### config.mk
export PLATFORM = ihp-sg13g2
export DESIGN_NAME = serial_subtractor
export DESIGN_NICKNAME = d
export VERILOG_FILES = /design/src/rtl/arith_pkg.sv /design/src/rtl/full_subtractor.sv /design/src/rtl/serial_subtractor.sv
export SDC_FILE = /design/constraint.sdc
export NUM_CORES = 1
export LEC_CHECK = 0
export BUFFER_PORTS_ARGS = -buffer_cell sg13g2_buf_4
export CAP_MARGIN = 20
export CORE_MARGIN = 20
export CORE_UTILIZATION = 51
export DETAILED_ROUTE_END_ITERATION = 10
export PLACE_DENSITY = 0.85
export REMOVE_ABC_BUFFERS = 1
export SYNTH_ARGS = -nofsm -noshare
export SYNTH_HDL_FRONTEND = slang
export SYNTH_SLANG_ARGS = --single-unit
### constraint.sdc
create_clock -name clk -period 0.8 [get_ports clk]
set_input_delay 0.16 -clock clk [delete_from_list [all_inputs] [get_ports clk]]
set_output_delay 0.16 -clock clk [all_outputs]
set_load 0.01 [all_outputs]
### src/rtl/arith_pkg.sv
// Shared definitions for the bit-serial arithmetic blocks.
package arith_pkg;

    typedef enum logic [1:0] {
        IDLE = 2'd0,
        RUN  = 2'd1,
        DONE = 2'd2
    } serial_state_e;

    // Width of a counter that must hold the values 0..n inclusive.
    function automatic int cnt_width(input int n);
        return $clog2(n + 1);
    endfunction

endpackage

### src/rtl/full_subtractor.sv
// One-bit full subtractor: diff = x - y - bi, with borrow-out bo.
module full_subtractor (
    input  logic x,
    input  logic y,
    input  logic bi,
    output logic diff,
    output logic bo
);

    // Borrow is generated when y exceeds x, and propagated when x equals y.
    always_comb begin
        diff = x ^ y ^ bi;
        bo   = (~x & y) | (~(x ^ y) & bi);
    end

endmodule

### src/rtl/serial_subtractor.sv
// Bit-serial N-bit subtractor, d = a - b - bin, LSB first, one bit per clock.
module serial_subtractor
    import arith_pkg::*;
#(
    parameter  int N  = 8,
    localparam int CW = cnt_width(N)
) (
    input  logic         clk,
    input  logic         rst,
    input  logic         in_valid,
    output logic         in_ready,
    input  logic [N-1:0] a,
    input  logic [N-1:0] b,
    input  logic         bin,
    output logic         out_valid,
    input  logic         out_ready,
    output logic [N-1:0] d,
    output logic         bout,
    output logic         ovf,
    output logic         zero
);

    serial_state_e state;
    serial_state_e state_next;

    logic [N-1:0]  sa;
    logic [N-1:0]  sb;
    logic [N-1:0]  res;
    logic [N-1:0]  res_next;
    logic          brw;
    logic [CW-1:0] cnt;
    logic          last_bit;

    logic          di;
    logic          brw_next;

    logic [N-1:0]  d_q;
    logic          bout_q;
    logic          ovf_q;
    logic          zero_q;

    full_subtractor u_cell (
        .x    (sa[0]),
        .y    (sb[0]),
        .bi   (brw),
        .diff (di),
        .bo   (brw_next)
    );

    // Result register after this step's bit is shifted in; on the MSB step it is the final difference.
    always_comb begin
        res_next = {di, res[N-1:1]};
        last_bit = (cnt == CW'(N - 1));
    end

    // State register.
    always_ff @(posedge clk) begin
        if (rst) begin
            state <= IDLE;
        end else begin
            state <= state_next;
        end
    end

    // Next-state and handshake outputs; in_ready is also gated by reset so nothing is accepted during it.
    always_comb begin
        state_next = state;
        in_ready   = 1'b0;
        out_valid  = 1'b0;
        unique case (state)
            IDLE: begin
                in_ready = ~rst;
                if (in_valid) begin
                    state_next = RUN;
                end
            end
            RUN: begin
                if (last_bit) begin
                    state_next = DONE;
                end
            end
            DONE: begin
                out_valid = 1'b1;
                if (out_ready) begin
                    state_next = IDLE;
                end
            end
            default: begin
                state_next = IDLE;
            end
        endcase
    end

    // Operand capture, per-bit shifting, and final flag capture on the MSB step.
    always_ff @(posedge clk) begin
        if (rst) begin
            sa     <= '0;
            sb     <= '0;
            res    <= '0;
            brw    <= 1'b0;
            cnt    <= '0;
            d_q    <= '0;
            bout_q <= 1'b0;
            ovf_q  <= 1'b0;
            zero_q <= 1'b0;
        end else begin
            unique case (state)
                IDLE: begin
                    if (in_valid) begin
                        sa  <= a;
                        sb  <= b;
                        brw <= bin;
                        cnt <= '0;
                    end
                end
                RUN: begin
                    sa  <= sa >> 1;
                    sb  <= sb >> 1;
                    res <= res_next;
                    brw <= brw_next;
                    cnt <= cnt + CW'(1);
                    if (last_bit) begin
                        d_q    <= res_next;
                        bout_q <= brw_next;
                        ovf_q  <= brw ^ brw_next;
                        zero_q <= (res_next == '0);
                    end
                end
                default: begin
                end
            endcase
        end
    end

    // Published results hold until the next transaction completes.
    always_comb begin
        d    = d_q;
        bout = bout_q;
        ovf  = ovf_q;
        zero = zero_q;
    end

endmodule

==> summary.md <==
| Metric | Value |
|---|---|
| Wire length on Metal2 | between 4000 and 5000 µm |
| Placed inst area | around 0.0047 mm² |
| WL Metal4 | between 150 and 200 µm |
| Total core area | 0.00715 mm² |
| # Taps | 0 |
| Routed wl Metal3 | 3040 µm |
| CP cell instances | buf_8 > buf_8 > nor3_2 > buf_4 |
| Worst EP required | about 0.64 ns |
| Initial Util | 0.531 |
| Most frequent cell after synthesis | nor2_1 |
| Die Area | roughly 0.016 mm² |
| Die height | approximately 130 µm |
| GRT Total Usage | 0.0662 |
| DRC viols | 0 |
| Worst skew pair latency | 0.24 ns |
| Clock-pin slew on the worst setup and hold paths | roughly 0.050 ns |
| Fin. max-slew vios | 0 |
| Largest buffer count on any clock path | 2 |
| Largest net degree at the start of global routing | 9 |
| CTS Root Cell | buf_4 |
| Simple-gate area share of the yosys netlist | 0.247 |
| DRT antenna net count | 0 |
| Failing checks | negative setup slack |
| Worst-path fanout max | 4 |
| IO Count | 34 |
| Critical path endpoint category | primary output |
| Diodes inserted | 0 |
| Worst-case reg-to-reg path depth | 4 |
| Leak | roughly 160 nW |
| Worst hold path cell count | 2 |
| CTS tree | built |
| Number of max-cap violations | 0 |
| Status | finished with violations |
| Post-synthesis cell type count | 28 |
| Fillers | 264 |
| Dpl cells | around 310 |
| H-tree levels | 3 |
| Syn. warnings | 1 |
| Fin crit share | 1.18 |
| Hpwl dp | a little over 5000 µm |
| Die X | 126 µm |
| Final setup fails | 35 |
| IO Port Bufs | 33 |
| Post-synthesis xor/xnor area fraction | 0.00765 |
| Fmax | 1.06 GHz |
| Main combinational cell family by area after synthesis | simple AND/OR/NAND/NOR gates |
| Post-synthesis mux area share | 0.0717 |
| Synthesized area per cell | about 17 µm² |
| Final hold vios | 0 |
| Area share of the largest cell type after synthesis | 0.529 |
| Ys flop type | dfrbpq_1 |
| Area Overhead vs Synth | 41.8% |
| Fraction of layout cells with a size suffix above 1 | 0.390 |
| Detailed Route WL | around 7600 µm |
| Slowest cell delay on critical path | approximately 0.2 ns |
| Min Tclk post-route | about 0.94 ns |
| Setup ws final | -0.141 ns |
| Power density over cell area | just over 800 mW/mm² |
| 1st-iter DRT viols | approximately 130 |
| Post-synth top cells | nor2_1, dfrbpq_1, nand2_1 |
| Slowest CP cell | dfrbpq_2 |
| Maximum VDD drop | 6.47 mV |
| Sequential share of the synthesized area | 0.529 |
| Complex-gate fraction of the synthesized area | 0.0788 |
| RSZ-0062 raised after global routing | true |
| Vias after detailed routing | roughly 1800 |
| Drt first pass iters | 4 |
| Final-stage net count | roughly 350 |
| Clock sinks | 41 |
| Synth top area cells | dfrbpq_1, nor2_1, mux2_1 |
| Vias in the first global route | ~1900 |
| Crit Path Class | reg2out |
| Final Cell Area | around 0.0054 mm² |
| Startpoint Class | flop |
| Cts bufs inserted | 9 |
| Setup Skew | 0.00780 ns |
| Slew margin rel. | 0.929 |
| Min Hold Slack | ~0.10 ns |
| Final Non-Filler Cells | between 300 and 400 |
| First-pass GRT wire length | approximately 12000 µm |
| Routed vias/inst | 5.48 |
| CTS Hold Bufs | 0 |
| WL/cell | around 23 µm |
| Gpl congestion | ~0.48 |
| Crit path DAT | slightly below 0.8 ns |
| Synth Cell Area | between 0.003 and 0.004 mm² |
| Worst path most repeated cell | buf_8 |
| Dominant cell type by area after synthesis | dfrbpq_1 |
| Initial antenna violation count | 0 |
| Worst Tran Pin Value | between 0.15 and 0.2 ns |
| FP Rows | 22 |
| Max-fanout violation count | 0 |
| Grt total ovfl | 0 |
| Post-synthesis cell count | 222 |
| Seq cells post-synth | 41 |
| Worst hold path type | in2reg |
==> cell families after synthesis <==
kind of cell / after synthesis
simple gates: 115
flops: 41
compound gates: 31
buf+inv: 17
mux: 15
xor+xnor: 2
other cells: 1
==> path summary, 6_finish.rpt <==
kind	slack (ns)	from	endpoint
worst max register to register	-0.14	state[1]	ovf
worst max-delay path	-0.14	state[1]	in_ready
worst min-delay path	0.10	rst	d[4]
worst min register to register	0.30	d[1]	d[1]
==> layout by cell type, fill, tap and decap left out, types with 3 or more instances in the layout <==
cell type / netlist / layout
mux2_1: 15 / 15
a21oi_1: 20 / 4
nand2b_1: 5 / 5
buf_4: 3 / 43
o21ai_1: 5 / 5
nor2_2: 0 / 11
nand2_1: 32 / 14
tiehi: 1 / 41
inv_1: 2 / 9
a22oi_1: 4 / 4
buf_8: 6 / 16
nand2_2: 0 / 18
nor2_1: 43 / 32
nor3_2: 1 / 10
buf_1: 5 / 14
nor3_1: 19 / 10
buf_2: 1 / 8
a21oi_2: 0 / 16
dfrbpq_1: 41 / 38
dfrbpq_2: 0 / 3
==> area by class of cell <==
type / instances / area [µm²] / share of cell area
clock buffers: 9 / 131 / 0.0243
clock inverters: 7 / 38.1 / 0.00708
inverters: 2 / 10.9 / 0.00202
multi-input cells: 163 / 1800 / 0.335
flip-flops and latches: 41 / 2010 / 0.374
tie cells: 41 / 298 / 0.0553
repair buffers: 73 / 1090 / 0.203
==> power breakdown <==
| group | total [mW] | internal [mW] | switching, mW |
|---|---|---|---|
| clock | 0.958 | 0.440 | 0.518 |
| combinational | 0.512 | 0.265 | 0.248 |
| sequential | 2.91 | 2.87 | 0.0389 |
| total | 4.38 | 3.58 | 0.805 |
==> metal layers <==
metal   track usage  vias up  share of wire
Metal2        0.181      847           0.58
Metal3       0.0954       33           0.40
Metal1            -      962              -
Metal5            0        -              0
Metal4            0        0          0.025
==> through the flow <==
step | setup TNS [ns] | setup slack, ns | power (mW) | utilization
floorplan | -7.88 | -0.393 | 3.16 | -
global placement | -1.17 | -0.0675 | 3.34 | 0.657
detailed placement | -2.27 | -0.108 | 3.35 | 0.657
CTS | -2.92 | -0.129 | 4.32 | 0.719
global route | -5.45 | -0.196 | 4.54 | 0.753
finish | -3.50 | -0.141 | 4.38 | 0.753
==> worst max-delay path, delay by kind of cell (launching register included) <==
family	cells	cell delay [ns]
simple gates	1	0.07
buf+inv	3	0.27
flops	1	0.20
==> repair_timing <==
item / CTS / global route
pin swaps: 18 / 8
gates cloned: 0 / 0
gates resized for setup: 45 / 41
setup endpoints to repair: 42 / 43
setup buffers: 4 / 2
==> flip-flops by register name (all words and copies together) (netlist names) <==
| signal | cells |
|---|---|
| d | 8 |
| brw | 1 |
| sb | 8 |
| res | 7 |
| bout | 1 |
| state | 2 |
| zero | 1 |
| cnt | 4 |
| ovf | 1 |
| sa | 8 |
Note: power is estimated with default switching activity, not from simulation.
